===== config.mk =====
export PLATFORM = ihp-sg13g2
export DESIGN_NAME = writeback_stage_flat
export DESIGN_NICKNAME = d
export VERILOG_FILES = /design/src/rtl/writeback_stage_pkg.sv /design/src/rtl/writeback_stage_if.sv /design/src/rtl/writeback_stage_load_extend.sv /design/src/rtl/writeback_stage.sv /design/src/flat_wrapper.sv
export SDC_FILE = /design/constraint.sdc
export NUM_CORES = 1
export LEC_CHECK = 0
export BUFFER_PORTS_ARGS = -buffer_cell sg13g2_buf_2
export CORE_ASPECT_RATIO = 0.8
export CORE_MARGIN = 20
export CORE_UTILIZATION = 46
export CTS_CLUSTER_SIZE = 4
export DETAILED_ROUTE_END_ITERATION = 6
export PLACE_DENSITY = 0.83
export SLEW_MARGIN = 20
export SYNTH_ARGS = -nofsm -noshare
export SYNTH_HDL_FRONTEND = slang
export SYNTH_SLANG_ARGS = --single-unit

===== constraint.sdc =====
create_clock -name CLK -period 2.2 [get_ports CLK]
set_clock_uncertainty 0.2 [all_clocks]
set_input_delay 0.22 -clock CLK [delete_from_list [all_inputs] [get_ports CLK]]
set_output_delay 0.22 -clock CLK [all_outputs]
set_load 0.005 [all_outputs]

===== src/rtl/writeback_stage_pkg.sv =====
// Shared constants for the writeback stage: RV64 opcodes, trap cause codes
// and trap-sequencer state encoding.
package writeback_stage_pkg;

  localparam logic [6:0] LOAD      = 7'b0000011;
  localparam logic [6:0] STORE     = 7'b0100011;
  localparam logic [6:0] BRANCH    = 7'b1100011;
  localparam logic [6:0] JAL       = 7'b1101111;
  localparam logic [6:0] JALR      = 7'b1100111;
  localparam logic [6:0] SYSTEM    = 7'b1110011;
  localparam logic [6:0] OP        = 7'b0110011;
  localparam logic [6:0] OP_IMM    = 7'b0010011;
  localparam logic [6:0] OP_32     = 7'b0111011;
  localparam logic [6:0] OP_IMM_32 = 7'b0011011;
  localparam logic [6:0] LUI       = 7'b0110111;
  localparam logic [6:0] AUIPC     = 7'b0010111;

  localparam logic [63:0] CAUSE_LAM   = 64'd4;
  localparam logic [63:0] CAUSE_LAF   = 64'd5;
  localparam logic [63:0] CAUSE_SAM   = 64'd6;
  localparam logic [63:0] CAUSE_SAF   = 64'd7;
  localparam logic [63:0] CAUSE_ECALL = 64'd11;

  typedef enum logic [1:0] {
    TS_IDLE   = 2'd0,
    TS_SAVE   = 2'd1,
    TS_VECTOR = 2'd2
  } trap_state_e;

  // ECALL/EBREAK (SYSTEM with funct3 == 0) never produce a register result.
  function automatic logic writes_reg(input logic [6:0] opcode, input logic [2:0] funct3);
    logic wr;
    wr = 1'b0;
    case (opcode)
      LOAD, JAL, JALR, LUI, AUIPC, OP, OP_IMM, OP_32, OP_IMM_32: wr = 1'b1;
      SYSTEM:  wr = (funct3 != 3'b000);
      default: wr = 1'b0;
    endcase
    return wr;
  endfunction

endpackage


===== src/rtl/writeback_stage_if.sv =====
// Memory-stage bundle in, register-file / fetch-redirect / trap-CSR signals out.
interface writeback_stage_if #(parameter int XLEN = 64);
  logic            WB_V;
  logic [31:0]     WB_IR;
  logic [XLEN-1:0] WB_NPC;
  logic [XLEN-1:0] WB_ALU_RESULT;
  logic [XLEN-1:0] WB_MEM_RESULT;
  logic [XLEN-1:0] WB_CSRFD;
  logic            WB_PC_MUX;
  logic            WB_ECALL;
  logic            MEM_LAM;
  logic            MEM_LAF;
  logic            MEM_SAM;
  logic            MEM_SAF;
  logic [XLEN-1:0] MTVEC;

  logic            RF_WE;
  logic [4:0]      RF_DR;
  logic [XLEN-1:0] RF_DATA;
  logic            PC_REDIRECT;
  logic [XLEN-1:0] PC_TARGET;
  logic            FLUSH;
  logic            WB_STALL;
  logic            CSR_TRAP_WE;
  logic [XLEN-1:0] MEPC;
  logic [XLEN-1:0] MCAUSE;
  logic [XLEN-1:0] INSTRET;

  modport master (
    output WB_V, WB_IR, WB_NPC, WB_ALU_RESULT, WB_MEM_RESULT, WB_CSRFD,
           WB_PC_MUX, WB_ECALL, MEM_LAM, MEM_LAF, MEM_SAM, MEM_SAF, MTVEC,
    input  RF_WE, RF_DR, RF_DATA, PC_REDIRECT, PC_TARGET, FLUSH, WB_STALL,
           CSR_TRAP_WE, MEPC, MCAUSE, INSTRET
  );

  modport slave (
    input  WB_V, WB_IR, WB_NPC, WB_ALU_RESULT, WB_MEM_RESULT, WB_CSRFD,
           WB_PC_MUX, WB_ECALL, MEM_LAM, MEM_LAF, MEM_SAM, MEM_SAF, MTVEC,
    output RF_WE, RF_DR, RF_DATA, PC_REDIRECT, PC_TARGET, FLUSH, WB_STALL,
           CSR_TRAP_WE, MEPC, MCAUSE, INSTRET
  );
endinterface


===== src/rtl/writeback_stage_load_extend.sv =====
// Sign/zero extension of right-justified load data, selected by the load funct3.
module load_extend (
  input  logic [2:0]  funct3,
  input  logic [63:0] mem_data,
  output logic [63:0] ext_data
);

  always_comb begin
    ext_data = mem_data;  // LD and reserved encodings pass through
    case (funct3)
      3'b000:  ext_data = {{56{mem_data[7]}},  mem_data[7:0]};
      3'b001:  ext_data = {{48{mem_data[15]}}, mem_data[15:0]};
      3'b010:  ext_data = {{32{mem_data[31]}}, mem_data[31:0]};
      3'b100:  ext_data = {56'd0, mem_data[7:0]};
      3'b101:  ext_data = {48'd0, mem_data[15:0]};
      3'b110:  ext_data = {32'd0, mem_data[31:0]};
      default: ext_data = mem_data;
    endcase
  end

endmodule


===== src/rtl/writeback_stage.sv =====
// Final pipeline stage: writeback select, branch/jump redirect, three-cycle
// trap entry sequencer and retired-instruction counter.
module writeback_stage
  import writeback_stage_pkg::*;
#(
  parameter int XLEN = 64
) (
  input  logic              CLK,
  input  logic              RESET_N,
  writeback_stage_if.slave  bus
);

  localparam logic [1:0] IDLE   = TS_IDLE;
  localparam logic [1:0] SAVE   = TS_SAVE;
  localparam logic [1:0] VECTOR = TS_VECTOR;

  logic [1:0]      state_reg, state_next;
  logic            active_reg;
  logic [XLEN-1:0] instret_reg, mepc_reg, mcause_reg;
  logic [XLEN-1:0] cause_next;
  logic [XLEN-1:0] load_value, wb_value;
  logic [6:0]      opcode;
  logic [2:0]      funct3;
  logic [4:0]      rd;
  logic            fault, in_idle, retire, take_trap, in_vector, redirect;
  logic            unused_bits;

  assign opcode      = bus.WB_IR[6:0];
  assign funct3      = bus.WB_IR[14:12];
  assign rd          = bus.WB_IR[11:7];
  assign unused_bits = ^{bus.WB_IR[31:15], bus.MTVEC[1:0]};

  load_extend u_load_extend (
    .funct3   (funct3),
    .mem_data (bus.WB_MEM_RESULT),
    .ext_data (load_value)
  );

  always_comb begin
    wb_value = bus.WB_ALU_RESULT;
    case (opcode)
      LOAD:      wb_value = load_value;
      JAL, JALR: wb_value = bus.WB_NPC;
      SYSTEM:    wb_value = bus.WB_CSRFD;
      default:   wb_value = bus.WB_ALU_RESULT;
    endcase
  end

  // active_reg holds the stage quiet until the first edge after reset release.
  assign fault     = bus.WB_V & (bus.WB_ECALL | bus.MEM_LAM | bus.MEM_LAF |
                                 bus.MEM_SAM | bus.MEM_SAF);
  assign in_idle   = active_reg && (state_reg == IDLE);
  assign retire    = in_idle && bus.WB_V && !fault;
  assign take_trap = in_idle && fault;
  assign in_vector = active_reg && (state_reg == VECTOR);
  assign redirect  = (retire && bus.WB_PC_MUX) || in_vector;

  always_comb begin
    cause_next = CAUSE_SAF;
    if (bus.WB_ECALL)    cause_next = CAUSE_ECALL;
    else if (bus.MEM_LAM) cause_next = CAUSE_LAM;
    else if (bus.MEM_LAF) cause_next = CAUSE_LAF;
    else if (bus.MEM_SAM) cause_next = CAUSE_SAM;
  end

  always_comb begin
    state_next = state_reg;
    case (state_reg)
      IDLE:    state_next = take_trap ? SAVE : IDLE;
      SAVE:    state_next = VECTOR;
      VECTOR:  state_next = IDLE;
      default: state_next = IDLE;
    endcase
  end

  always_ff @(posedge CLK or negedge RESET_N) begin
    if (!RESET_N) begin
      active_reg  <= 1'b0;
      state_reg   <= IDLE;
      instret_reg <= '0;
      mepc_reg    <= '0;
      mcause_reg  <= '0;
    end else begin
      active_reg <= 1'b1;
      state_reg  <= state_next;
      if (retire) begin
        instret_reg <= instret_reg + 1'b1;
      end
      if (take_trap) begin
        mepc_reg   <= bus.WB_NPC - XLEN'(4);
        mcause_reg <= cause_next;
      end
    end
  end

  assign bus.RF_WE       = retire && writes_reg(opcode, funct3) && (rd != 5'd0);
  assign bus.RF_DR       = retire ? rd : 5'd0;
  assign bus.RF_DATA     = retire ? wb_value : '0;
  assign bus.PC_REDIRECT = redirect;
  assign bus.FLUSH       = redirect;
  assign bus.PC_TARGET   = in_vector ? {bus.MTVEC[XLEN-1:2], 2'b00} :
                           redirect  ? {bus.WB_ALU_RESULT[XLEN-1:1], 1'b0} : '0;
  assign bus.WB_STALL    = active_reg && (state_reg != IDLE);
  assign bus.CSR_TRAP_WE = active_reg && (state_reg == SAVE);
  assign bus.MEPC        = mepc_reg;
  assign bus.MCAUSE      = mcause_reg;
  assign bus.INSTRET     = instret_reg;

endmodule

===== src/flat_wrapper.sv =====
// flat-port wrapper written by rule: the top's interface ports become plain ports
module writeback_stage_flat import writeback_stage_pkg::*;
#(
  parameter int XLEN = 64
)
  (CLK, RESET_N, bus_WB_V, bus_WB_IR, bus_WB_NPC, bus_WB_ALU_RESULT, bus_WB_MEM_RESULT, bus_WB_CSRFD, bus_WB_PC_MUX, bus_WB_ECALL, bus_MEM_LAM, bus_MEM_LAF, bus_MEM_SAM, bus_MEM_SAF, bus_MTVEC, bus_RF_WE, bus_RF_DR, bus_RF_DATA, bus_PC_REDIRECT, bus_PC_TARGET, bus_FLUSH, bus_WB_STALL, bus_CSR_TRAP_WE, bus_MEPC, bus_MCAUSE, bus_INSTRET);
  writeback_stage_if #(.XLEN(XLEN)) bus_i ();
  input  logic CLK;
  input  logic RESET_N;
  input wire logic [$bits(bus_i.WB_V)-1:0] bus_WB_V;
  input wire logic [$bits(bus_i.WB_IR)-1:0] bus_WB_IR;
  input wire logic [$bits(bus_i.WB_NPC)-1:0] bus_WB_NPC;
  input wire logic [$bits(bus_i.WB_ALU_RESULT)-1:0] bus_WB_ALU_RESULT;
  input wire logic [$bits(bus_i.WB_MEM_RESULT)-1:0] bus_WB_MEM_RESULT;
  input wire logic [$bits(bus_i.WB_CSRFD)-1:0] bus_WB_CSRFD;
  input wire logic [$bits(bus_i.WB_PC_MUX)-1:0] bus_WB_PC_MUX;
  input wire logic [$bits(bus_i.WB_ECALL)-1:0] bus_WB_ECALL;
  input wire logic [$bits(bus_i.MEM_LAM)-1:0] bus_MEM_LAM;
  input wire logic [$bits(bus_i.MEM_LAF)-1:0] bus_MEM_LAF;
  input wire logic [$bits(bus_i.MEM_SAM)-1:0] bus_MEM_SAM;
  input wire logic [$bits(bus_i.MEM_SAF)-1:0] bus_MEM_SAF;
  input wire logic [$bits(bus_i.MTVEC)-1:0] bus_MTVEC;
  output wire logic [$bits(bus_i.RF_WE)-1:0] bus_RF_WE;
  output wire logic [$bits(bus_i.RF_DR)-1:0] bus_RF_DR;
  output wire logic [$bits(bus_i.RF_DATA)-1:0] bus_RF_DATA;
  output wire logic [$bits(bus_i.PC_REDIRECT)-1:0] bus_PC_REDIRECT;
  output wire logic [$bits(bus_i.PC_TARGET)-1:0] bus_PC_TARGET;
  output wire logic [$bits(bus_i.FLUSH)-1:0] bus_FLUSH;
  output wire logic [$bits(bus_i.WB_STALL)-1:0] bus_WB_STALL;
  output wire logic [$bits(bus_i.CSR_TRAP_WE)-1:0] bus_CSR_TRAP_WE;
  output wire logic [$bits(bus_i.MEPC)-1:0] bus_MEPC;
  output wire logic [$bits(bus_i.MCAUSE)-1:0] bus_MCAUSE;
  output wire logic [$bits(bus_i.INSTRET)-1:0] bus_INSTRET;
  assign bus_i.WB_V = bus_WB_V;
  assign bus_i.WB_IR = bus_WB_IR;
  assign bus_i.WB_NPC = bus_WB_NPC;
  assign bus_i.WB_ALU_RESULT = bus_WB_ALU_RESULT;
  assign bus_i.WB_MEM_RESULT = bus_WB_MEM_RESULT;
  assign bus_i.WB_CSRFD = bus_WB_CSRFD;
  assign bus_i.WB_PC_MUX = bus_WB_PC_MUX;
  assign bus_i.WB_ECALL = bus_WB_ECALL;
  assign bus_i.MEM_LAM = bus_MEM_LAM;
  assign bus_i.MEM_LAF = bus_MEM_LAF;
  assign bus_i.MEM_SAM = bus_MEM_SAM;
  assign bus_i.MEM_SAF = bus_MEM_SAF;
  assign bus_i.MTVEC = bus_MTVEC;
  assign bus_RF_WE = bus_i.RF_WE;
  assign bus_RF_DR = bus_i.RF_DR;
  assign bus_RF_DATA = bus_i.RF_DATA;
  assign bus_PC_REDIRECT = bus_i.PC_REDIRECT;
  assign bus_PC_TARGET = bus_i.PC_TARGET;
  assign bus_FLUSH = bus_i.FLUSH;
  assign bus_WB_STALL = bus_i.WB_STALL;
  assign bus_CSR_TRAP_WE = bus_i.CSR_TRAP_WE;
  assign bus_MEPC = bus_i.MEPC;
  assign bus_MCAUSE = bus_i.MCAUSE;
  assign bus_INSTRET = bus_i.INSTRET;
  writeback_stage #(.XLEN(XLEN)) u_core (.CLK(CLK), .RESET_N(RESET_N), .bus(bus_i));
endmodule

Word-level counts from Yosys, hierarchy flattened. Cells that the tools add are included.

Add/subtract/negate cells: 2. Equality and inequality tests: 17. Multiplexer cells: 13. Bitwise gates (word level): 5. Reduce and logical (&&, ||, !) cells: 19.

Operators by type and width (count): $mux 64 (6); $pmux 64 s6 (1); $pmux 64 s3 (1); $add 64x1->64 const B (1); $sub 64x3->64 const B (1); $eq 7x5->1 const B (3); $eq 7x6->1 const B (3); $eq 7x7->1 const B (3); $logic_and 1x1->1 (10); $eq 3x3->1 const B (3); $reduce_or 9->1 (1); $eq 7x2->1 const B (1); $mux 5 (1); $reduce_bool 5->1 (1); $or 1x1->1 (4); $pmux 2 s2 (1); $eq 3x1->1 const B (1); $eq 3x2->1 const B (1); $logic_not 3->1 (1); $reduce_bool 3->1 (1); $eq 2x1->1 const B (1); $eq 2x2->1 const B (1); $logic_not 2->1 (1); $mux 1 (2); other kinds (6) (6).

Register bits: 195. Output and inout bits: 330. Word-level logic and storage cells: 61.

Logic depth before layout (Yosys ltp). Gate-level depths: netlist (run 1).

Depth in word-level cells: 11. Mapped depth: 9.

By module. A second synthesis (run 1) with hierarchy kept.

Cells, all modules: 1458. Area, all modules: 19304.3 um^2.

Modules (own cells, without submodules): writeback_stage (times used 1, cells each 1327, area each 18046.9 um^2, seq. area each 6613.5 um^2); load_extend (times used 1, cells each 131, area each 1257.4 um^2, seq. area each 0.0 um^2).

Least setup slack after synthesis (run 1). Ideal clock, no wire load.

Kind: flip-flop to flip-flop. Start: register u_core.instret_reg[18], in the netlist u_core.bus.INSTRET[18]. End: register u_core.instret_reg[45], in the netlist u_core.bus.INSTRET[45]. Library setup time: 0.123 ns. Arrival time: 1.400 ns. Required time: 1.877 ns. Setup slack: 0.478 ns. Stages on the path, launching flop included: 9. Path buffers: 2. Cells stage by stage: dfrbpq_1 > nand4_1 > or4_1 > buf_4 > or4_1 > nor2_2 > buf_8 > nand4_1 > xnor2_1.

Longest elaborated chain between the ends: 1.

RTL lines: start: declaration (line writeback_stage.sv:19) `logic [XLEN-1:0] instret_reg, mepc_reg, mcause_reg;`; start signal: assignment (line writeback_stage.sv:87) `instret_reg <= instret_reg + 1'b1;`; $add 64x1->64 (line writeback_stage.sv:87).

Every way passes these cells. A chain may end at the register's enable or synchronous reset.

Worst setup path in the final report (run 1).
Start: input port bus_WB_NPC[19]. End: register u_core.mepc_reg[41], in the netlist u_core.bus.MEPC[41].

Longest elaborated chain between the ends: 1.

RTL lines: start: declaration (line flat_wrapper.sv:12) `input wire logic [$bits(bus_i.WB_NPC)-1:0] bus_WB_NPC;`; $sub 64x3->64 (line writeback_stage.sv:90) `mepc_reg <= bus.WB_NPC - XLEN'(4);`; end signal: assignment (line writeback_stage.sv:90); end: declaration (line writeback_stage.sv:19).

Every way passes these cells.

==> results of run 1 <==
-- cell families after synthesis --
group,after synthesis,share of synthesized area
simple gates,430,0.225
compound gates,337,0.204
buf+inv,253,0.100
flops,135,0.378
xor+xnor,107,0.0887
mux,4,0.00415
other cells,2,0.000829
-- power by group through the flow --
stage                     clock network, uW  registers, uW  logic (uW)
after global placement                    0           3730         928
final                                  3090           3730        1080
after CTS                              3090           3720        1050
after global routing                   3210           3740        1160
after detailed placement                  0           3740         952
after floorplan                           0           3720         316
-- tightest hold or removal path: cells and delay by family --
family | cells | cell delay [ps]
buffers and inverters | 1 | 70
and+or+nand+nor | 1 | 100
xor gates and xnor gates | 1 | 100
AOI/OAI and AO/OA | 1 | 70
-- what timing repair did --
action,in CTS,in global routing
hold buffers,78,0
pin swaps,0,6
hold endpoints to repair,67,0
endpoints found under the setup margin,4,74
gates resized for setup,1,10
setup buffers,0,5
-- final cells by class --
| cell class | instances | area [um2] |
|---|---|---|
| Fill cell | 1719 | 10600 |
| Multi-Input combinational cell | 878 | 9160 |
| Timing Repair Buffer | 853 | 8190 |
| Sequential cell | 135 | 6610 |
| Clock buffer | 49 | 1500 |
| Inverter | 88 | 479 |
| Tie cell | 62 | 450 |
| Clock inverter | 7 | 38.1 |
-- cell usage after synthesis --
cell        n  area (um2)
buf_1     152        1100
nand2_1   143        1040
dfrbpq_1  135        6610
o21ai_1   100         907
a21oi_1    95         862
and2_1     95         862
inv_1      88         479
a22oi_1    70         759
xnor2_1    69        1000
a221oi_1   67         973
xor2_1     38         552
nand3_1    32         290
nand4_1    32         348
nor2_1     28         203
nor4_1     18         196
nor3_1     14         127
nor2b_1    11        99.8
nand2b_1    8        72.6
nor4_2      8         174
or2_1       7        63.5
or4_1       7         102
and4_1      6        87.1
buf_2       6        54.4
or3_1       6        76.2
a21o_1      5        63.5
and3_1      5        63.5
buf_4       5        72.6
nand3b_1    5        63.5
mux2_1      4        72.6
buf_8       2        47.2
nor3_2      2        32.7
and3_2      1        12.7
nand2_2     1        10.9
nor2_2      1        10.9
tiehi       1        7.26
tielo       1        7.26
-- metrics by stage --
step | utilization | hold slack, ps
after floorplan | - | 61.7
after detailed placement | 0.635 | 77.3
after CTS | 0.711 | 4.64
after global routing | 0.713 | 26.3
final | 0.713 | 29.8
after global placement | 0.635 | 72.6
-- metal layers --
metal | global-route usage | share of wire | up-vias
Metal1 | - | - | 6021
Metal2 | 0.418 | 0.47 | 6136
Metal3 | 0.271 | 0.44 | 870
Metal4 | 0.0113 | 0.082 | 37
Metal5 | 0 | 0.0031 | -
-- worst max-delay path by stage --
| stage | cells after the start | to | startpoint |
|---|---|---|---|
| 2_1_floorplan | 8 | u_core.bus.INSTRET[45] | u_core.bus.INSTRET[18] |
| 5_1_grt | 10 | u_core.bus.MEPC[41] | bus_WB_NPC[19] |
| 6_report | 10 | u_core.bus.MEPC[41] | bus_WB_NPC[19] |
| 3_3_place_gp | 8 | bus_RF_DATA[45] | bus_WB_ECALL |
| 3_5_place_dp | 8 | u_core.bus.INSTRET[60] | bus_WB_ECALL |
| 4_1_cts | 10 | u_core.bus.MEPC[41] | bus_WB_NPC[13] |
==> flow_metrics.py, run 1 <==
metrics = {
    "run_status": {
        "status": "complete, but fails checks",
        "violations": "fanout limit",
    },
    "synth": {
        "ys_ff_latch": 135,
        "syn_avg_cell_area_um2": 13.8,
        "ys_seq_area_frac": 0.378,
        "synth_warnings": 1,
        "synth.distinct_cells": 36,
        "synth_cells": 1268,
        "syn-cell-area_um2": 17500,
    },
    "pwr": {
        "power.internal_uw": 6310,
        "clockPowerShare": 0.391,
        "swShare": 0.201,
        "total_power_uw": 7900,
        "ir_drop_v": 0.00621,
        "leakage_uw": 0.893,
        "power.switching_uw": 1590,
        "p_seq_frac": 0.472,
        "p_per_area_nw_per_um2": 299,
        "power_frac_comb": 0.137,
    },
    "global_route": {
        "grt_util_all_layers": 0.171,
        "overflow": 0,
        "grt_pass1_vias": 12500,
        "grt_pass1_wl_um": 104000,
        "grt_antenna_before_repair": 0,
        "grt_max_degree": 17,
    },
    "worst_setup_path": {
        "crit_type": "in -> reg",
        "crit_fanout": 4,
        "cpPeakStageDelay_ps": 400,
        "worstSetupEndpointType": "register",
        "critPathLaunchType": "input port",
        "timing.rr.start": "u_core.bus.INSTRET[18]",
        "critPathTopFamily": "buffers and inverters",
        "r2r_slack_ps": 200,
        "cp_cell_sequence": "dlygate4sd3_1 > buf_2 > or4_1 > nor4_2 > and3_2 > buf_2 > nand3b_1 > o21ai_1 > dlygate4sd3_1 > a22oi_1",
        "critPathBufInv": 4,
        "worstPathArrival_ps": 2230,
        "worstPathRequired_ps": 2230,
        "r2r_cells": 7,
        "crit_path_top_delay_cell": "dlygate4sd3_1",
        "r2r-end": "u_core.bus.INSTRET[44]",
    },
    "route": {
        "viasPerCell": 6.31,
        "drt_iter0_drc": 1082,
        "routedWlPerCell_um": 36.3,
        "route.detailed.drc": 0,
        "routed_wl_um": 75300,
        "drt_first_pass_iters": 5,
        "vias": 13100,
        "wl_metal3_um": 33200,
        "ant_nets": 0,
        "metal2Wirelength_um": 35700,
        "wl_metal4_um": 6200,
    },
    "clocking": {
        "cts.sinks": 135,
        "clkTransAtPathRegs_ps": 20,
        "cts_tree": "done",
        "htreeDepth": 5,
        "numCtsBuffers": 49,
        "clkLatencyLatePin_ps": 370,
        "cts_root_buffer": "buf_8",
        "clock_path_buffers": 3,
    },
    "cells_and_area": {
        "mostFrequentLayoutCells": "buf_2 (627), nand2_1 (143), buf_1 (138)",
        "area_delta_synth_final_pct": 50.9,
        "diodes": 0,
        "final_nets": 2428,
        "final_cell_area_um2": 26400,
        "final_common_cell": "buf_2",
        "layout-drive-gt1-share": 0.342,
        "finalNonFillerCells": 2072,
    },
    "place": {
        "gp_congestion": 0.670,
        "place_hpwl_um": 61400,
        "io_buffers": 610,
        "post-place-cells": 1935,
        "post-place-ws_ps": 60.1,
        "place_area_um2": 23600,
    },
    "die": {
        "start_util": 0.472,
        "core_um2": 37100,
        "die-area_um2": 55400,
        "tap_cells": 0,
        "dieWidth_um": 258,
        "die_h_um": 215,
        "core.rowCount": 45,
        "io_pins": 691,
    },
    "min_path": {
        "holdPathStages": 4,
        "hold_end": "u_core.bus.MEPC[8]",
        "hold_path_class": "in -> reg",
        "min_from": "bus_WB_NPC[7]",
    },
    "timing": {
        "setup_tns_ps": 0,
        "fin_crit_sh": 1.00,
        "setup_slack_ps": 0.0169,
        "max_freq_mhz": 455,
        "finalSetupViolCount": 0,
        "drv_fanout": 1,
        "relSlewSlack": 0.832,
        "min_period_ps": 2200,
        "grt_setup_unrepaired": "yes",
        "hold_viol": 0,
        "drv_slew": 0,
        "tightest_slew_ps": 422,
    },
    "run": {
        "drv_cap": 0,
    },
}
Note: power is estimated with default switching activity, not from simulation.
==> run 2: changes to the inputs <==
Settings changed: RECOVER_POWER set to 50.
Clock period 2.2 ns to 2.43 ns, I/O delays scaled along.
==> run 2 against run 1 <==
The run still ends with fanout limit unresolved. Die area unchanged. Global-route usage down 0.51 points. Clock power down 10%. Clock-buffer cell count unchanged. Critical path depth up 1. Flip-flop and latch count unchanged. Critical endpoint is now u_core.bus.MEPC[52].
==> flow_metrics.py, run 2 (synthesis gave the netlist of run 1 again) <==
metrics = {
    "clocking": {
        "clkTransAtPathRegs_ps": 30,
        "cts_root_buffer": "buf_8",
        "htreeDepth": 5,
        "numCtsBuffers": 49,
        "clock_path_buffers": 3,
        "clkLatencyLatePin_ps": 370,
        "cts_tree": "done",
        "cts.sinks": 135,
    },
    "global_route": {
        "metal4_usage": 0.0158,
        "grt_max_degree": 17,
        "busiest_layer": "Metal2",
        "grt_antenna_before_repair": 0,
        "grt_util_all_layers": 0.166,
        "grt_use_metal3": 0.270,
        "overflow": 0,
        "metal2_usage": 0.393,
        "grt_pass1_vias": 12500,
        "grt_pass1_wl_um": 102000,
    },
    "worst_setup_path": {
        "critPathTopFamily": "buffers and inverters",
        "crit_type": "in -> reg",
        "worstPathArrival_ps": 2380,
        "worstSetupEndpointType": "register",
        "critPathBufInv": 5,
        "cp_cell_sequence": "dlygate4sd3_1 > buf_2 > nor4_2 > buf_1 > and2_1 > and3_2 > buf_1 > nand4_1 > o21ai_1 > dlygate4sd3_1 > a22oi_1",
        "critPathLaunchType": "input port",
        "cpPeakStageDelay_ps": 390,
        "crit_fanout": 6,
        "worstPathRequired_ps": 2470,
        "crit_path_top_delay_cell": "dlygate4sd3_1",
    },
    "place": {
        "gp_congestion": 0.681,
        "post-place-cells": 1929,
        "place_hpwl_um": 61000,
        "place_area_um2": 23400,
        "io_buffers": 610,
    },
    "timing": {
        "grt_setup_unrepaired": "no",
        "setup_tns_ps": 0,
        "hold_viol": 0,
        "relSlewSlack": 0.787,
        "min_period_ps": 2340,
        "drv_fanout": 1,
        "tightest_slew_ps": 534,
        "drv_slew": 0,
        "finalSetupViolCount": 0,
        "max_freq_mhz": 427,
        "fin_crit_sh": 0.963,
    },
    "pwr": {
        "leakage_uw": 0.899,
        "clockPowerShare": 0.393,
        "power.switching_uw": 1400,
        "p_seq_frac": 0.477,
        "ir_drop_v": 0.00359,
        "swShare": 0.198,
        "power.internal_uw": 5670,
        "p_per_area_nw_per_um2": 272,
        "power_frac_comb": 0.131,
        "total_power_uw": 7070,
    },
    "cells_and_area": {
        "fin_util": 0.701,
        "final_cell_area_um2": 26000,
        "final_nets": 2417,
        "final_common_cell": "buf_2",
        "diodes": 0,
        "finalNonFillerCells": 2061,
        "area_delta_synth_final_pct": 48.4,
        "layout-drive-gt1-share": 0.271,
        "mostFrequentLayoutCells": "buf_2 (486), buf_1 (274), nand2_1 (143)",
    },
    "route": {
        "viasPerCell": 6.22,
        "route.detailed.drc": 0,
        "vias": 12800,
        "routed_wl_um": 73400,
        "routedWlPerCell_um": 35.6,
        "drt_iter0_drc": 1095,
        "ant_nets": 0,
        "drt_first_pass_iters": 5,
    },
    "die": {
        "core.rowCount": 45,
        "die_h_um": 215,
        "core_um2": 37100,
        "die-area_um2": 55400,
        "tap_cells": 0,
        "start_util": 0.472,
        "io_pins": 691,
        "dieWidth_um": 258,
    },
    "min_path": {
        "hold_path_class": "in -> reg",
    },
    "run": {
        "drv_cap": 0,
    },
    "run_status": {
        "violations": "fanout limit",
        "status": "complete, but fails checks",
    },
}
## run 2: power groups by stage
stage	Sequential, uW	Clock (uW)	Combinational (uW)
2_1_floorplan	3370	0	286
3_3_place_gp	3380	0	835
3_5_place_dp	3390	0	853
4_1_cts	3370	2780	940
5_1_grt	3380	2900	994
6_report	3370	2780	924
## run 2: metal layers
metal,wire length [um],up-vias,part of all wire
Metal5,124,-,0.0017
Metal2,34800,6028,0.47
Metal4,5610,21,0.076
Metal3,32800,783,0.45
Metal1,-,5993,-
## run 2: final timing paths
path	startpoint	end	slack [ps]	cells past startpoint
max reg2reg	u_core.bus.INSTRET[18]	u_core.bus.INSTRET[49]	210	7
max in group asynchronous	RESET_N	u_core.bus.MEPC[22]	840	5
min	bus_WB_NPC[26]	u_core.bus.MEPC[26]	30	4
min in group asynchronous	RESET_N	u_core.state_reg[0]	420	2
min reg2reg	u_core.bus.INSTRET[63]	u_core.bus.INSTRET[63]	80	1
max	bus_WB_NPC[2]	u_core.bus.MEPC[52]	90	11
## run 2: final cells by class
| cell class | instances | area [um2] |
|---|---|---|
| Tie cell | 62 | 450 |
| Clock inverter | 7 | 38.1 |
| Fill cell | 1791 | 11100 |
| Sequential cell | 135 | 6610 |
| Timing Repair Buffer | 842 | 7750 |
| Multi-Input combinational cell | 878 | 9140 |
| Clock buffer | 49 | 1500 |
| Inverter | 88 | 479 |
## run 2: timing repair
item / in CTS / in global routing
hold buffers: 76 / 0
resized for setup: 0 / 7
setup buffers: 0 / 0
setup endpoints to repair: 0 / 69
endpoints found under the hold margin: 68 / 0
## run 2: worst reg2reg max path: cells and delay by family (launching register included)
family / cells / stage delay (ps)
and+or+nand+nor: 5 / 1380
DFF: 1 / 240
buffers and inverters: 1 / 180
xor gates and xnor gates: 1 / 120
## run 2: metrics by stage
stage / hold slack [ps] / worst slack [ps]
6_report: 31.6 / 89.4
3_5_place_dp: 71.5 / 249
5_1_grt: 19.0 / 20.5
4_1_cts: 2.23 / 9.98
2_1_floorplan: 61.7 / 708
3_3_place_gp: 70.4 / 258
==> run 3: changes to the inputs <==
Settings changed: CORE_AREA set to 20 20 216 219, CORE_ASPECT_RATIO 0.8 to not set, CORE_MARGIN 20 to not set, CORE_UTILIZATION 46 to not set, DIE_AREA set to 0 0 236 239.
Clock period 2.43 ns to 2.7 ns, I/O delays scaled along.
==> run 3 against run 2 <==
The run still ends with fanout limit unresolved. Non-clock buffer count down 23. Routed wire length up 3.0%. Clock power fell by 9.0%. Register-to-register slack better by 340 ps. Global-route usage rose by 0.25 points. Die area up 1.9%. Critical endpoint is now u_core.bus.MEPC[54].
==> flow_metrics.py, run 3 (synthesis gave the netlist of run 1 again) <==
metrics = {
    "clocking": {
        "htreeDepth": 5,
        "cts_root_buffer": "buf_8",
        "numCtsBuffers": 49,
        "cts.sinks": 135,
        "clkLatencyLatePin_ps": 380,
        "clkTransAtPathRegs_ps": 30,
        "clock_path_buffers": 3,
        "cts_tree": "done",
    },
    "die": {
        "start_util": 0.464,
        "dieWidth_um": 236,
        "die-area_um2": 56400,
        "core.rowCount": 51,
        "tap_cells": 0,
        "core_um2": 37800,
        "die_h_um": 239,
        "io_pins": 691,
    },
    "timing": {
        "setup_tns_ps": 0,
        "min_period_ps": 2590,
        "grt_setup_unrepaired": "no",
        "relSlewSlack": 0.733,
        "finalSetupViolCount": 0,
        "drv_fanout": 1,
        "hold_viol": 0,
        "final.hold.worst_slack_ps": 16.3,
        "drv_slew": 0,
        "max_freq_mhz": 386,
        "tightest_slew_ps": 670,
        "fin_crit_sh": 0.959,
    },
    "route": {
        "ant_nets": 0,
        "wl_metal3_um": 33600,
        "route.detailed.drc": 0,
        "drt_iter0_drc": 1390,
        "metal2Wirelength_um": 34300,
        "drt_first_pass_iters": 5,
        "vias": 13100,
        "routedWlPerCell_um": 37.1,
        "routed_wl_um": 75600,
        "viasPerCell": 6.42,
        "wl_metal4_um": 7570,
    },
    "worst_setup_path": {
        "critical_path.most_common_cell": "dlygate4sd3_1",
        "crit_fanout": 7,
        "worstPathArrival_ps": 2640,
        "worstPathRequired_ps": 2750,
        "cpPeakStageDelay_ps": 410,
        "r2r_slack_ps": 550,
        "worstSetupEndpointType": "register",
        "cp_cell_sequence": "dlygate4sd3_1 > buf_2 > nor4_1 > nand2_2 > nor4_2 > and3_1 > nand2b_1 > a221oi_1 > dlygate4sd3_1",
        "crit_type": "in -> reg",
        "crit_path_top_delay_cell": "nor4_2",
        "critPathLaunchType": "input port",
    },
    "cells_and_area": {
        "layout-drive-gt1-share": 0.271,
        "fin_util": 0.681,
        "num-fill-cells": 1850,
        "mostFrequentLayoutCells": "buf_2 (483), buf_1 (266), nand2_1 (143)",
        "final_nets": 2394,
        "diodes": 0,
        "multi_input_area_um2": 9130,
        "final_common_cell": "buf_2",
        "final_cell_area_um2": 25700,
        "ff_latch_area_um2": 6610,
        "area_delta_synth_final_pct": 46.8,
        "finalNonFillerCells": 2038,
    },
    "global_route": {
        "grt_pass1_wl_um": 104000,
        "grt_pass1_vias": 12300,
        "grt_antenna_before_repair": 0,
        "overflow": 0,
        "grt_max_degree": 17,
        "grt_util_all_layers": 0.168,
    },
    "pwr": {
        "swShare": 0.202,
        "power_frac_comb": 0.128,
        "p_per_area_nw_per_um2": 248,
        "p_seq_frac": 0.475,
        "clockPowerShare": 0.396,
        "power.switching_uw": 1290,
        "leakage_uw": 0.950,
        "power.internal_uw": 5090,
        "ir_drop_v": 0.00660,
    },
    "run_status": {
        "status": "complete, but fails checks",
        "violations": "fanout limit",
    },
    "place": {
        "post-place-cells": 1916,
        "place_area_um2": 23300,
        "gp_congestion": 0.716,
        "place_hpwl_um": 61100,
        "io_buffers": 610,
    },
    "run": {
        "drv_cap": 0,
    },
    "min_path": {
        "hold_path_class": "in -> reg",
    },
}
[run 3: cell count changes in the layout (fill, tap and decap cells not counted)]
cell / before / now
nor2_1: 27 / 28
and3_1: 4 / 5
and3_2: 2 / 1
buf_2: 486 / 483
buf_1: 274 / 266
nor4_1: 17 / 18
nor2_2: 2 / 1
buf_4: 3 / 1
buf_8: 36 / 38
dlygate4sd3_1: 76 / 64
nor4_2: 9 / 8
[run 3: layout make-up]
cell class | instances | area share
multi-input combinational | 878 | 0.355
timing repair buffer | 819 | 0.291
sequential | 135 | 0.257
clock buffer | 49 | 0.0585
inverter | 88 | 0.0186
tie | 62 | 0.0175
clock inverter | 7 | 0.00148
[run 3: power by group through the flow]
stage | clock [uW] | combinational [uW] | sequential [uW]
floorplan | 0 | 257 | 3030
global placement | 0 | 752 | 3050
detailed placement | 0 | 772 | 3050
CTS | 2520 | 835 | 3040
global route | 2640 | 881 | 3050
finish | 2530 | 818 | 3030
[run 3: worst paths after layout]
| check | cells past startpoint | startpoint | endpoint |
|---|---|---|---|
| setup / recovery | 9 | bus_WB_NPC[6] | u_core.bus.MEPC[54] |
| hold / removal | 4 | bus_WB_NPC[37] | u_core.bus.MEPC[37] |
| setup reg to reg | 7 | u_core.bus.INSTRET[18] | u_core.bus.INSTRET[45] |
| hold reg to reg | 2 | u_core.bus.MEPC[53] | u_core.bus.MEPC[53] |
| max in group asynchronous | 5 | RESET_N | u_core.bus.INSTRET[39] |
| min in group asynchronous | 2 | RESET_N | u_core.bus.MEPC[3] |
[run 3: worst max-delay path, delay by kind of cell]
kind	cells	cell delay (ps)
compound gates	1	150
buf+inv	3	880
simple gates	5	1340
[run 3: repair_timing]
item | CTS | global route
setup endpoints to repair | 0 | 11
setup buffers | 0 | 2
hold endpoints to repair | 58 | 0
hold buffers | 64 | 0
gates resized for setup | 0 | 1
[run 3: metal layers]
metal / vias up / global-route usage / part of all wire
Metal1: 5954 / - / -
Metal2: 6152 / 0.408 / 0.45
Metal3: 959 / 0.264 / 0.44
Metal4: 11 / 0.0174 / 0.10
Metal5: - / 0 / 0.0012
[run 3: through the flow]
stage               setup slack (ps)  total power (uW)
finish                           111              6380
global placement                 404              3800
CTS                             59.1              6390
floorplan                        976              3290
global route                    39.3              6560
detailed placement               382              3820
